$ cat src/rtl/alu_share_arbiter.sv
// Round-robin share of one combinational yAlu between two requesters.
// Optional macro ALU_ARB_GRANT_CNT_EN adds saturating per-requester grant counters.
module yAlu (
    input  logic [31:0] a,
    input  logic [31:0] b,
    input  logic [2:0]  op,
    output logic [31:0] z,
    output logic        ex
);
    logic [31:0] w_b;
    logic [31:0] w_sum;

    // op[2] inverts b and supplies the carry-in, turning ADD into SUB
    always_comb begin
        w_b   = op[2] ? ~b : b;
        w_sum = a + w_b + {31'd0, op[2]};
        case (op[1:0])
            2'b00:   z = a & w_b;
            2'b01:   z = a | w_b;
            2'b10:   z = w_sum;
            default: z = {31'd0, ($signed(a) < $signed(b))};
        endcase
        ex = (z == 32'd0);
    end
endmodule

module alu_share_arbiter #(
    parameter bit RR_INIT = 1'b0,
    parameter int CNT_W   = 16
) (
    input  logic              clk,
    input  logic              rst_n,
    input  logic [1:0]        req_valid,
    output logic [1:0]        req_ready,
    input  logic [31:0]       req_a0,
    input  logic [31:0]       req_b0,
    input  logic [2:0]        req_op0,
    input  logic [31:0]       req_a1,
    input  logic [31:0]       req_b1,
    input  logic [2:0]        req_op1,
    output logic [1:0]        rsp_valid,
    input  logic [1:0]        rsp_ready,
    output logic [31:0]       rsp_z,
    output logic              rsp_zero
`ifdef ALU_ARB_GRANT_CNT_EN
    ,
    output logic [CNT_W-1:0]  grant_cnt0,
    output logic [CNT_W-1:0]  grant_cnt1
`endif
);
    typedef enum logic [1:0] {S_IDLE, S_EXEC, S_RESP} state_t;

    state_t      r_state;
    state_t      w_state_nxt;
    logic        r_ptr;
    logic        r_owner;
    logic [31:0] r_a;
    logic [31:0] r_b;
    logic [2:0]  r_op;
    logic [31:0] r_z;
    logic        r_zero;
    logic        w_grant_id;
    logic        w_accept;
    logic        w_rsp_done;
    logic [31:0] w_z;
    logic        w_ex;

    yAlu u_alu (.a(r_a), .b(r_b), .op(r_op), .z(w_z), .ex(w_ex));

    always_ff @(posedge clk) begin
        if (!rst_n) r_state <= S_IDLE;
        else        r_state <= w_state_nxt;
    end

    always_comb begin
        w_state_nxt = r_state;
        req_ready   = 2'b00;
        rsp_valid   = 2'b00;
        w_accept    = 1'b0;
        w_rsp_done  = 1'b0;
        w_grant_id  = (req_valid == 2'b11) ? ~r_ptr : req_valid[1];
        case (r_state)
            S_IDLE: begin
                // gated by rst_n so nothing looks accepted while reset is held
                if (rst_n && (req_valid != 2'b00)) begin
                    w_accept    = 1'b1;
                    req_ready   = w_grant_id ? 2'b10 : 2'b01;
                    w_state_nxt = S_EXEC;
                end
            end
            S_EXEC: w_state_nxt = S_RESP;
            S_RESP: begin
                rsp_valid = r_owner ? 2'b10 : 2'b01;
                if (rsp_ready[r_owner]) begin
                    w_rsp_done  = 1'b1;
                    w_state_nxt = S_IDLE;
                end
            end
            default: w_state_nxt = S_IDLE;
        endcase
    end

    always_ff @(posedge clk) begin
        if (!rst_n) begin
            r_ptr   <= ~RR_INIT;
            r_owner <= 1'b0;
            r_a     <= 32'd0;
            r_b     <= 32'd0;
            r_op    <= 3'd0;
            r_z     <= 32'd0;
            r_zero  <= 1'b0;
        end else begin
            if (w_accept) begin
                r_owner <= w_grant_id;
                r_a     <= w_grant_id ? req_a1  : req_a0;
                r_b     <= w_grant_id ? req_b1  : req_b0;
                r_op    <= w_grant_id ? req_op1 : req_op0;
            end
            if (r_state == S_EXEC) begin
                r_z    <= w_z;
                r_zero <= w_ex;
            end
            if (w_rsp_done) r_ptr <= r_owner;
        end
    end

    assign rsp_z    = r_z;
    assign rsp_zero = r_zero;

`ifdef ALU_ARB_GRANT_CNT_EN
    logic [CNT_W-1:0] r_cnt0;
    logic [CNT_W-1:0] r_cnt1;

    always_ff @(posedge clk) begin
        if (!rst_n) begin
            r_cnt0 <= '0;
            r_cnt1 <= '0;
        end else if (w_accept) begin
            if (!w_grant_id && (r_cnt0 != {CNT_W{1'b1}})) r_cnt0 <= r_cnt0 + CNT_W'(1);
            if (w_grant_id && (r_cnt1 != {CNT_W{1'b1}}))  r_cnt1 <= r_cnt1 + CNT_W'(1);
        end
    end

    assign grant_cnt0 = r_cnt0;
    assign grant_cnt1 = r_cnt1;
`endif
endmodule

$ cat config.mk
export PLATFORM = asap7
export DESIGN_NAME = alu_share_arbiter
export DESIGN_NICKNAME = d
export VERILOG_FILES = /design/src/rtl/alu_share_arbiter.sv
export SDC_FILE = /design/constraint.sdc
export NUM_CORES = 1
export LEC_CHECK = 0
export BUFFER_PORTS_ARGS = -buffer_cell BUFx3_ASAP7_75t_R
export CAP_MARGIN = 10
export CELL_PAD_IN_SITES_DETAIL_PLACEMENT = 0
export CELL_PAD_IN_SITES_GLOBAL_PLACEMENT = 1
export CORE_AREA = 2 2 28.9 15.7
export CORNER = TC
export CTS_CLUSTER_DIAMETER = 8
export CTS_CLUSTER_SIZE = 28
export DETAILED_ROUTE_END_ITERATION = 8
export DIE_AREA = 0 0 30.9 17.7
export PLACE_DENSITY = 0.81
export SYNTH_ARGS = -nofsm -noshare
export SYNTH_HDL_FRONTEND = slang
export SYNTH_HIERARCHICAL = 1
export SYNTH_MINIMUM_KEEP_SIZE = 0
export SYNTH_SLANG_ARGS = --single-unit
$ cat constraint.sdc
# times in ps, capacitances in fF
create_clock -name clk -period 720 [get_ports clk]
set_input_delay 108 -clock clk [delete_from_list [all_inputs] [get_ports clk]]
set_output_delay 108 -clock clk [all_outputs]
set_load 2 [all_outputs]
Word level (Yosys, flattened, before mapping)
Index checks and enable logic that the tools add are counted.
- flip-flop bits (word level): 104
- order comparisons: 2
- bitwise logic cells: 4
- $add $sub $neg: 2
- equal/unequal tests: 7
- reductions and logical operators: 6
- multiplexer cells: 20
- operator list (cell ; count):
    32-bit 2-to-1 mux ; 3
    32-bit case mux with 3 select lines ; 1
    32-bit by 1-bit adder with 32-bit output ; 1
    32-bit adder ; 1
    32-bit bitwise AND ; 1
    32-bit logical NOT ; 1
    32-bit < comparator ; 1
    32-bit NOT ; 1
    32-bit OR ; 1
    2-bit 2-to-1 mux ; 7
    1-bit 2-to-1 mux ; 7
    2-bit == test, second input constant ; 3
    2-bit case mux with 3 select lines ; 1
    2-bit by 1-bit == test with 1-bit output, second input constant ; 2
    2-bit logical NOT ; 2
    2-bit != test, second input constant ; 2
    3-bit 2-to-1 mux ; 1
    1-bit by 2-bit < comparator with 1-bit output, second input constant ; 1
    2-bit AND reduction ; 1
    2-bit nonzero test ; 1
    1-bit logical AND ; 1
    1-bit NOT ; 1

Depth between registers and ports, before layout
Gate-level depths: netlist of run 1.
- depth in word-level cells: 6
- depth in mapped cells: 20

Hierarchy
Netlist of run 1, hierarchy kept.
- by module, submodules not included (module ; area an instance (µm²) ; instances ; seq. area each (µm²) ; cells each):
    yAlu ; 92.014 ; 1 ; 0.000 ; 873
    alu_share_arbiter ; 73.002 ; 1 ; 30.326 ; 615

Least setup slack after synthesis of run 1
No wires, ideal clock.
- path type: reg-to-reg
- start: register r_op[2]
- end: register r_zero, in the netlist rsp_zero
- path buffers: 2
- stages on the path, launching flop included: 20
- arrival: 609.5 ps
- clock period less this slack: 629.7 ps
- library setup time: 20.1 ps
- path slack: 90.3 ps
- cells stage by stage: DFFHQNx1 -> INVx1 -> BUFx12f -> XOR2x2 -> INVx1 -> FAx1 -> OR2x2 -> MAJx2 -> NAND3x2 -> AO21x1 -> AND5x1 -> OR5x1 -> BUFx3 -> OR4x1 -> OR5x1 -> OR5x1 -> OR5x1 -> NOR3x1 -> OR3x1 -> OA211x2
- word-level cells in the longest chain between the ends: 5
- RTL lines (what ; RTL line ; text):
    from (decl) ; 59 ; logic [2:0] r_op;
    from (signal assigned) ; 117 ; r_op <= w_grant_id ? req_op1 : req_op0;
    32-bit 2-to-1 mux ; 15 ; w_b = op[2] ? ~b : b;
    32-bit adder ; 16 ; w_sum = a + w_b + {31'd0, op[2]};
    32-bit by 1-bit adder with 32-bit output ; 16 ;
    32-bit case mux with 3 select lines * ; 17 ; case (op[1:0])
    net w_z[8] ; 65 ; logic [31:0] w_z;
    32-bit logical NOT * ; 23 ; ex = (z == 32'd0);
    net w_ex ; 66 ; logic w_ex;
    to (signal assigned) ; 121 ; r_zero <= w_ex;
    to (decl) ; 61 ; logic r_zero;
Mark *: on every way through the listed nets, which the timed path passes. The rest lies on a longest branch.
A chain may end at the register's enable or synchronous reset.

Worst setup path after layout of run 1
Same ends and word-level chain as after synthesis.

==> results by group, run 1 <==
Critical path
  • Crit end category: flip-flop
  • Worst Path Arrival: 719 ps
  • WP data required: 766 ps
  • Setup Crit Path Kind: flip-flop to flip-flop
  • Worst Setup SP: r_op[2]
  • Reg2Reg Depth: 17
  • CP Max Fanout: 14
  • Worst r2r src: r_op[2]
  • Startpoint types: flip-flop

Floorplan
  • Die Y: 17.7 um
  • Die area: 547 um^2
  • Core region area: 362 um^2
  • Row Count: 50
  • Die W: 30.9 um
  • Initial core utilization: 0.455
  • # IOs: 177

Placed design
  • Final HPWL DP: 3720 um
  • Port Buffers: 176
  • Routability Congestion: 0.616
  • Pre-CTS setup slack: 56.7 ps

Clock tree
  • H-tree level count: 3
  • Post-cts resize count: 0
  • CTS Buffer Depth: 2
  • Root buf cell: BUFx8
  • Hold_buf cts: 0
  • Post-CTS Setup Inserts: 0
  • CTS sink count: 104
  • Worst-skew pair later-pin latency: 61 ps
  • CTS tree: done
  • Clock transition at path regs: 21 ps
  • CTS buffer count: 9

Synthesis
  • Synth Instances: 1488
  • Main combinational cell family by area after synthesis: compound AO/OA/AOI/OAI gates
  • Most instantiated library cell after synthesis: INVx1
  • Yosys Warn Count: 33
  • Post-Syn Nets: 1629
  • Adder-Cell Fraction of Synth Area: 0.0434
  • Async SR Flop Fraction: 0
  • Synth top area cells: DFFHQNx1 18%, OA211x2 9.1%, AO21x1 8.1%, AND2x2 7.5%, NAND2x1 6.3%
  • Synthesized area: 165 um^2
  • Avg Inst Size Synth: 0.111 um^2
  • Post-synth top area share: 0.184
  • Largest area contributor in the synthesized netlist: DFFHQNx1
  • XOR/XNOR share of the synthesized area: 0.0842
  • Post-synthesis sequential area ratio: 0.184
  • Ys flop type: DFFHQNx1
  • Post-synthesis simple-gate area fraction: 0.287
  • Flops & latches, synth: 104
  • Post-synthesis compound-gate area fraction: 0.292
  • Synth cell types: 46
  • Most frequent cells after synthesis: 174 x INVx1, 152 x AO21x1, 142 x AND2x2

GRT
  • Number of global-route vias before repair: 12000
  • Overall Global Routing Usage: 0.0987
  • Largest net degree at the start of global routing: 68
  • First-pass GRT wire length: 6890 um
  • Final global-route overflow total: 0

Timing
  • Setup slack after layout: 47.5 ps
  • Worst slew margin: 0.126
  • Setup Skew: 5.15 ps
  • Final setup violation count: 0
  • Fin. Hold Viols: 0
  • Final worst path period share: 0.934
  • TNS Setup: 0 ps
  • Min Tclk post-route: 673 ps
  • Fmax achieved: 1.49 GHz
  • Slew @ Worst Pin: 280 ps
  • Slew Viols, Final: 0
  • Unrepaired setup endpoints after global routing: false

Final layout
  • Antenna diodes: 0
  • Area delta synth->final: 7.62%
  • Area taken by multi-input logic gates: 117 um^2
  • Layout cell share with drive strength beyond 1: 0.434
  • Final nets: 1704
  • Storage element area: 30.3 um^2
  • FILL cells: 1992

Power
  • Int Pwr: 0.442 mW
  • Power share of the sequential group: 0.283
  • Power per Cell Area: 4130 nW/um^2
  • P_sw: 0.291 mW
  • Switching share of power: 0.397
  • Leak: 166 nW
  • Peak supply drop: 1.45 mV
  • Clock power frac: 0.163
  • Combinational group share of total power: 0.554

Hold path
  • Worst hold path cell count: 2
  • Hold Crit Class: flip-flop to flip-flop
  • Min-Delay Startpoint: rsp_z[27]

Routing
  • Initial DRC Count: 457
  • Avg Vias per Cell: 8.26
  • Vias post-DR: 14000
  • Post-DRT Antenna Nets: 0
  • TritonRoute pass-1 iters: 4
  • Final WL: 4680 um
  • Routed len/inst: 2.76 um
  • Drt drc: 0

Outcome
  • Status: finished clean

Flow run
  • Max Cap Viol: 0
[logic make-up after synthesis]
group                    Yosys count
buffers and inverters            301
flip-flops                       104
adder cells (fa/ha/maj)           54
AO/OA/AOI/OAI                    428
AND/OR/NAND/NOR                  515
XOR/XNOR                          86
[per-layer routing]
metal  global-route usage  vias up  wire, um  share of wire
M1                      -     5298         -              -
M2                  0.266     7360      2060           0.44
M3                  0.136     1157      1600           0.34
M4                 0.0615      159       823           0.18
M5                 0.0243       12       164          0.035
M6                0.00779        0        39         0.0083
M7                      0        -         0              0
[metrics by stage]
step / cells / util / hold WS (ps) / instance area [um^2] / power [mW]
floorplan: 1488 / - / 64.9 / 165 / 0.558
detailed placement: 1678 / 0.484 / 75.9 / 175 / 0.616
global route: 1694 / 0.490 / 78.0 / 178 / 0.758
CTS: 1694 / 0.490 / 76.3 / 178 / 0.731
global placement: 1678 / 0.484 / 75.8 / 175 / 0.613
finish: 1694 / 0.490 / 75.8 / 178 / 0.734
[cell type report]
type | count | share of cell area
multi-input cells | 1083 | 0.657
inverters | 175 | 0.0436
flip-flops and latches | 104 | 0.171
well taps | 126 | 0.0207
repair buffers | 190 | 0.0946
clock inverters | 5 | 0.00271
clock buffers | 11 | 0.0104
[worst max-delay path, stage by stage, from the launching register on]
cell and delay (ps):
DFFHQNx1 66, INVx3 32, XOR2x2 50, INVx1 15
FAx1 40, OR2x2 36, MAJx2 36, AO32x1 34
AO32x1 61, NOR2x1 26, AO21x1 26, OR3x1 32
OR4x1 40, OR5x1 46, OR5x1 52, NOR3x1 16
OR3x1 16, OA211x2 26
[power by group through the flow]
stage,clock network (mW),registers [mW],logic [mW]
after floorplan,0,0.213,0.345
after global placement,0,0.214,0.399
after detailed placement,0,0.215,0.401
after CTS,0.122,0.208,0.402
after global routing,0.127,0.209,0.423
final,0.119,0.208,0.407
[final timing paths]
check | end | slack, ps
max | rsp_zero | 47
min | rsp_z[27] | 76
max reg2reg | rsp_zero | 47
min reg2reg | rsp_z[27] | 76
[layout by cell type (no fill, tap or decap), types with 2 or more instances in the layout]
cell type	instances
NAND3x1	8
OR3x1	71
BUFx8	9
XOR2x2	29
INVx1	172
AO32x1	17
AND4x1	17
OA211x2	129
OA31x2	2
NOR2x1	45
AOI22x1	9
OR2x2	23
MAJx2	53
NAND2x1	118
INVx3	3
AND3x1	47
AND5x1	7
XNOR2x1	6
XNOR2x2	50
AOI211x1	6
AO21x1	152
OAI21x1	23
OR5x1	10
BUFx3	188
BUFx10	2
OR4x1	18
AO31x2	7
AO211x2	3
DFFHQNx1	104
NOR3x1	8
AO22x1	11
OA21x2	27
OA22x2	2
AO221x1	22
AOI21x1	12
INVx6	2
AND2x2	142
[registers in the layout, summed over array words and instances (netlist names)]
| name | count |
|---|---|
| r_ptr | 1 |
| rsp_z | 32 |
| rsp_zero | 1 |
| r_owner | 1 |
| r_b | 32 |
| r_op | 3 |
| r_a | 32 |
| r_state | 2 |
Power figures use the tool's default switching activity.
==> inputs of run 2 (changes only) <==
==> constraint.sdc (replaced) <==
# times in ps, capacitances in fF
create_clock -name clk -period 720 [get_ports clk]
set_input_delay 36 -clock clk [delete_from_list [all_inputs] [get_ports clk]]
set_output_delay 36 -clock clk [all_outputs]
set_load 2 [all_outputs]
==> run 2 against run 1 <==
  * Sequential power is essentially flat
  * Worst hold slack worse by 61 ps
  * First-iteration DRC count fell by 1.3%
  * Critical path depth unchanged
  * Global-route usage hardly changed
  * Design area rose by 0.21%
  * Clock power hardly changed
  * Wire length fell by 0.17%
  * Via count increased by 0.38%
  * Critical endpoint unchanged
  * Largest cell class unchanged
==> results by group, run 2 (same netlist as run 1, synthesis figures left out) <==
Final layout
  • Finished Layout Cells: 1694 (unchanged)
  • Area delta synth->final: 7.85%
  • Commonest non-fill, non-tap cell in the layout: BUFx3
  • Final std cell area, no fill: 178 um^2 (+0.21%)
  • Final nets: 1704 (unchanged)
  • Antenna diodes: 0 (unchanged)
  • Core Util, Final: 0.491 (+0.00105)
  • FILL cells: 2037 (+2.3%)
  • Layout cell share with drive strength beyond 1: 0.434 (unchanged)
  • Most frequent cells in the layout: 188 x BUFx3, 172 x INVx1, 152 x AO21x1

Clock tree
  • CTS Buffer Depth: 2 (unchanged)
  • Post-CTS Setup Inserts: 0 (unchanged)
  • Clock transition at path regs: 21 ps (about the same)
  • H-tree level count: 3 (unchanged)
  • Post-cts resize count: 0 (unchanged)
  • Hold_buf cts: 0 (unchanged)
  • Root buf cell: BUFx8
  • Worst-skew pair later-pin latency: 61 ps (about the same)
  • CTS buffer count: 9 (unchanged)
  • CTS sink count: 104 (unchanged)
  • CTS tree: done

Timing
  • Final setup violation count: 0 (unchanged)
  • WHS: 14.6 ps (-61.2 ps)
  • Slew @ Worst Pin: 228 ps (-51.5 ps)
  • Min Tclk post-route: 670 ps (-2.23 ps)
  • Final worst path period share: 0.931 (-0.00309)
  • Unrepaired setup endpoints after global routing: false
  • TNS Setup: 0 ps (unchanged)
  • Slew Viols, Final: 0 (unchanged)
  • Setup slack after layout: 49.7 ps (+2.23 ps)
  • Worst slew margin: 0.287 (+0.161)
  • Fmax achieved: 1.49 GHz (+0.33%)
  • Setup Skew: 5.10 ps (-0.0509 ps)
  • Fin. Hold Viols: 0 (unchanged)

Critical path
  • Worst Path Arrival: 717 ps (-2 ps)
  • Startpoint types: flip-flop
  • Setup Crit Path Kind: flip-flop to flip-flop
  • WP data required: 766 ps (about the same)
  • Worst r2r src: r_op[2]
  • Crit end category: flip-flop
  • Reg2Reg Depth: 17 (unchanged)
  • CP Max Fanout: 11 (-3)
  • CP bufs+invs: 2 (unchanged)
  • Largest delay share family, worst path: simple AND/OR/NAND/NOR gates
  • Reg2Reg Setup Slack: 50 ps (+2 ps)
  • Worst R2R End: rsp_zero
  • Critical path's slowest cell: DFFHQNx1
  • Worst Setup SP: r_op[2]
  • Critical Path Max Stage Delay: 65 ps (about the same)
  • Stages on worst setup path: 17 (unchanged)
  • Worst-path cell chain: INVx3, XOR2x2, INVx1, FAx1, OR2x2, MAJx2, AO32x1, AO32x1, NOR2x1, AO21x1, OR3x1, OR4x1, OR5x1, OR5x1, NOR3x1, OR3x1, OA211x2
  • Worst Setup EP: rsp_zero

Placed design
  • Port Buffers: 176 (unchanged)
  • Placed Area: 175 um^2 (unchanged)
  • Routability Congestion: 0.636 (+3.2%)
  • Final HPWL DP: 3680 um (-1.3%)
  • Pre-CTS setup slack: 55.7 ps (-1.07 ps)
  • Placed insts: 1678 (unchanged)

Routing
  • Post-DRT Antenna Nets: 0 (unchanged)
  • Initial DRC Count: 451 (-1.3%)
  • Vias post-DR: 14000 (+0.38%)
  • Avg Vias per Cell: 8.29 (+0.38%)
  • Drt drc: 0 (unchanged)
  • Final WL: 4670 um (-0.17%)
  • Routed len/inst: 2.76 um (-0.17%)
  • TritonRoute pass-1 iters: 4 (unchanged)

Power
  • Tot Pwr: 0.732 mW (-0.16%)
  • Leak: 166 nW (about the same)
  • Power per Cell Area: 4120 nW/um^2 (-0.38%)
  • Peak supply drop: 1.93 mV (+33%)

Floorplan
  • Die W: 30.9 um (unchanged)
  • # IOs: 177 (unchanged)
  • Core region area: 362 um^2 (unchanged)
  • Initial core utilization: 0.455 (unchanged)
  • Die Y: 17.7 um (unchanged)
  • Die area: 547 um^2 (unchanged)
  • Row Count: 50 (unchanged)

GRT
  • Number of global-route vias before repair: 11900 (-1.1%)
  • Final global-route overflow total: 0 (unchanged)
  • Overall Global Routing Usage: 0.0987 (about the same)
  • Largest net degree at the start of global routing: 120 (+76%)
  • First-pass GRT wire length: 6920 um (+0.35%)

Outcome
  • Status: finished clean

Hold path
  • Hold Crit Class: primary input to flip-flop

Flow run
  • Max Cap Viol: 0 (unchanged)
## run 2: cell types whose count changed in the layout (fill, tap and decap cells not counted), sizes merged
cell,before,now
INV,180,179
BUF,201,200
CKINVDC,0,2
## run 2: routing by layer
layer / track usage / vias to the layer above / routed length (um)
M7: 0 / - / 0
M6: 0 / 0 / 7
M5: 0.0217 / 8 / 155
M4: 0.0599 / 149 / 794
M3: 0.135 / 1175 / 1600
M2: 0.274 / 7410 / 2120
M1: - / 5297 / -
## run 2: worst min path at each step
stage	from	to	slack [ps]	cells after the start
after global routing	rsp_ready[1]	r_ptr	12	3
final	rsp_ready[1]	r_ptr	15	3
after global placement	r_owner	r_owner	75	1
after floorplan	rsp_ready[1]	r_ptr	62	2
after detailed placement	r_owner	r_owner	76	1
after CTS	rsp_ready[1]	r_ptr	12	3
## run 2: area by class of cell
| cell class | instances | area [um^2] | share of cell area |
|---|---|---|---|
| multi-input combinational | 1083 | 117 | 0.656 |
| clock buffer | 10 | 1.69 | 0.00950 |
| clock inverter | 6 | 1.02 | 0.00573 |
| tap | 126 | 3.67 | 0.0206 |
| sequential | 104 | 30.3 | 0.170 |
| timing repair buffer | 190 | 16.8 | 0.0944 |
| inverter | 175 | 7.74 | 0.0435 |
## run 2: tightest hold or removal path, cell delays in order
cell and delay [ps]:
BUFx3 15, AO21x1 20, AO21x1 19
## run 2: power by group
| group | internal [mW] | leakage (nW) | total, mW | switching, mW |
|---|---|---|---|---|
| clock | 0.0505 | 3.03 | 0.119 | 0.0689 |
| sequential | 0.197 | 23.4 | 0.208 | 0.0110 |
| combinational | 0.191 | 140 | 0.405 | 0.214 |
==> inputs of run 3 (changes only) <==
--- a/config.mk
+++ b/config.mk
@@ -6,15 +6,15 @@
 export NUM_CORES = 1
 export LEC_CHECK = 0
 export BUFFER_PORTS_ARGS = -buffer_cell BUFx3_ASAP7_75t_R
-export CAP_MARGIN = 10
+export CAP_MARGIN = 20
 export CELL_PAD_IN_SITES_DETAIL_PLACEMENT = 0
 export CELL_PAD_IN_SITES_GLOBAL_PLACEMENT = 1
-export CORE_AREA = 2 2 28.9 15.7
+export CORE_AREA = 1 1 27.9 14.7
 export CORNER = TC
 export CTS_CLUSTER_DIAMETER = 8
 export CTS_CLUSTER_SIZE = 28
 export DETAILED_ROUTE_END_ITERATION = 8
-export DIE_AREA = 0 0 30.9 17.7
+export DIE_AREA = 0 0 28.9 15.7
 export PLACE_DENSITY = 0.81
 export SYNTH_ARGS = -nofsm -noshare
 export SYNTH_HDL_FRONTEND = slang
==> run 3 against run 2 <==
  * Combinational power about the same
  * Critical path depth unchanged
  * Sequential power barely moved
  * Non-clock buffer count rose by 3
  * Highest routed layer is now M5
  * Maximum frequency up 0.98%
  * Largest cell class unchanged
==> results by group, run 3 (same netlist as run 1, synthesis figures left out) <==
Outcome
  • Status: finished clean

Timing
  • Setup Skew: 4.44 ps (-0.657 ps)
  • Setup slack after layout: 56.2 ps (+6.49 ps)
  • Fmax achieved: 1.51 GHz (+0.98%)
  • Fin. Hold Viols: 0 (unchanged)
  • Slew @ Worst Pin: 258 ps (+29.8 ps)
  • Final worst path period share: 0.922 (-0.00901)
  • TNS Setup: 0 ps (unchanged)
  • Final setup violation count: 0 (unchanged)
  • Worst slew margin: 0.194 (-0.0930)
  • Min Tclk post-route: 664 ps (-6.49 ps)
  • Unrepaired setup endpoints after global routing: false
  • Slew Viols, Final: 0 (unchanged)

Flow run
  • Max Cap Viol: 0 (unchanged)

Critical path
  • Crit end category: flip-flop
  • CP Max Fanout: 13 (+2)
  • Setup Crit Path Kind: flip-flop to flip-flop
  • Startpoint types: flip-flop
  • Worst Path Arrival: 711 ps (-6 ps)
  • Reg2Reg Setup Slack: 56 ps (+6 ps)
  • WP data required: 767 ps (about the same)

Routing
  • Initial DRC Count: 438 (-2.9%)
  • Avg Vias per Cell: 8.18 (-1.4%)
  • Final WL: 4440 um (-4.9%)
  • TritonRoute pass-1 iters: 4 (unchanged)
  • Drt drc: 0 (unchanged)
  • Post-DRT Antenna Nets: 0 (unchanged)
  • Routed len/inst: 2.62 um (-5.1%)
  • Vias post-DR: 13900 (-1.2%)

Power
  • Power per Cell Area: 4160 nW/um^2 (+1.1%)
  • Leak: 167 nW (+0.73%)
  • Peak supply drop: 1.57 mV (-18%)
  • Tot Pwr: 0.741 mW (+1.2%)

Final layout
  • Finished Layout Cells: 1697 (+0.18%)
  • Core Util, Final: 0.492 (+0.000644)
  • Commonest non-fill, non-tap cell in the layout: BUFx3
  • Storage element area: 30.3 um^2 (unchanged)
  • Antenna diodes: 0 (unchanged)
  • Area taken by multi-input logic gates: 117 um^2 (unchanged)
  • FILL cells: 1956 (-4.0%)
  • Final nets: 1707 (+0.18%)
  • Most frequent cells in the layout: 188 x BUFx3, 172 x INVx1, 152 x AO21x1
  • Layout cell share with drive strength beyond 1: 0.435 (+0.00108)
  • Area delta synth->final: 7.99%

Clock tree
  • Clock transition at path regs: 23 ps (+2 ps)
  • Root buf cell: BUFx8
  • Post-cts resize count: 0 (unchanged)
  • Hold_buf cts: 0 (unchanged)
  • CTS tree: done
  • CTS buffer count: 9 (unchanged)
  • H-tree level count: 3 (unchanged)
  • CTS Buffer Depth: 2 (unchanged)
  • Worst-skew pair later-pin latency: 60 ps (about the same)
  • Post-CTS Setup Inserts: 0 (unchanged)
  • CTS sink count: 104 (unchanged)

Floorplan
  • Die Y: 15.7 um (-11%)
  • # IOs: 177 (unchanged)
  • Die W: 28.9 um (-6.5%)
  • Initial core utilization: 0.455 (unchanged)
  • Row Count: 50 (unchanged)
  • Core region area: 362 um^2 (unchanged)
  • Die area: 454 um^2 (-17%)

GRT
  • Overall Global Routing Usage: 0.116 (+0.0172)
  • Largest net degree at the start of global routing: 69 (-43%)
  • Number of global-route vias before repair: 12000 (+0.85%)
  • Final global-route overflow total: 0 (unchanged)
  • First-pass GRT wire length: 6590 um (-4.8%)

Placed design
  • Pre-CTS setup slack: 61.5 ps (+5.85 ps)
  • Placed insts: 1681 (+0.18%)
  • Routability Congestion: 0.639 (+0.55%)
  • Port Buffers: 176 (unchanged)
  • Final HPWL DP: 3540 um (-3.7%)

Hold path
  • Hold Crit Class: primary input to flip-flop
-- run 3: changes by cell type in the layout (fill, tap and decap cells not counted), sizes merged --
cell / delta
BUF: +6
CKINVDC: -2
INV: -1
-- run 3: final cells by class --
class                           instances  share of cell area
Timing Repair Buffer                  193              0.0964
Sequential cell                       104               0.170
Clock buffer                           13              0.0130
Clock inverter                          3             0.00139
Inverter                              175              0.0434
Tap cell                              126              0.0206
Multi-Input combinational cell       1083               0.655
-- run 3: path summary, 6_finish.rpt --
kind / end / start / cells after the start
max reg2reg: rsp_zero / r_op[2] / 17
min: r_ptr / rsp_ready[1] / 3
min reg2reg: rsp_z[2] / rsp_z[2] / 2
max: rsp_zero / r_op[2] / 17
-- run 3: stage by stage --
step                instance area (um^2)  hold slack, ps
global route                         178            11.0
floorplan                            165            62.0
detailed placement                   176            76.1
CTS                                  178            12.1
global placement                     176            75.7
finish                               178            14.8
-- run 3: worst max-delay path, cell delays in order, from the launching register on --
cell and delay [ps]:
DFFHQNx1 65, INVx3 29, XOR2x2 50, INVx1 15, FAx1 40, OR2x2 36, MAJx2 36, AO32x1 34
AO32x1 61, NOR2x1 24, AO21x1 25, OR3x1 34, OR4x1 39, OR5x1 46, OR5x1 51, NOR3x1 16
OR3x1 16, OA211x2 26
-- run 3: metal layers --
layer	global-route usage	up-vias	wire length, um
M1	-	5303	-
M2	0.331	7287	2030
M3	0.158	1146	1520
M4	0.0645	137	785
M5	0.0212	0	115
M6	0	0	0
M7	0	-	0
-- run 3: power by group --
group / leakage (nW) / switching (mW) / internal, mW
Clock: 3.49 / 0.0625 / 0.0648
Sequential: 23.4 / 0.0111 / 0.197
Combinational: 141 / 0.215 / 0.191
Total: 167 / 0.288 / 0.453
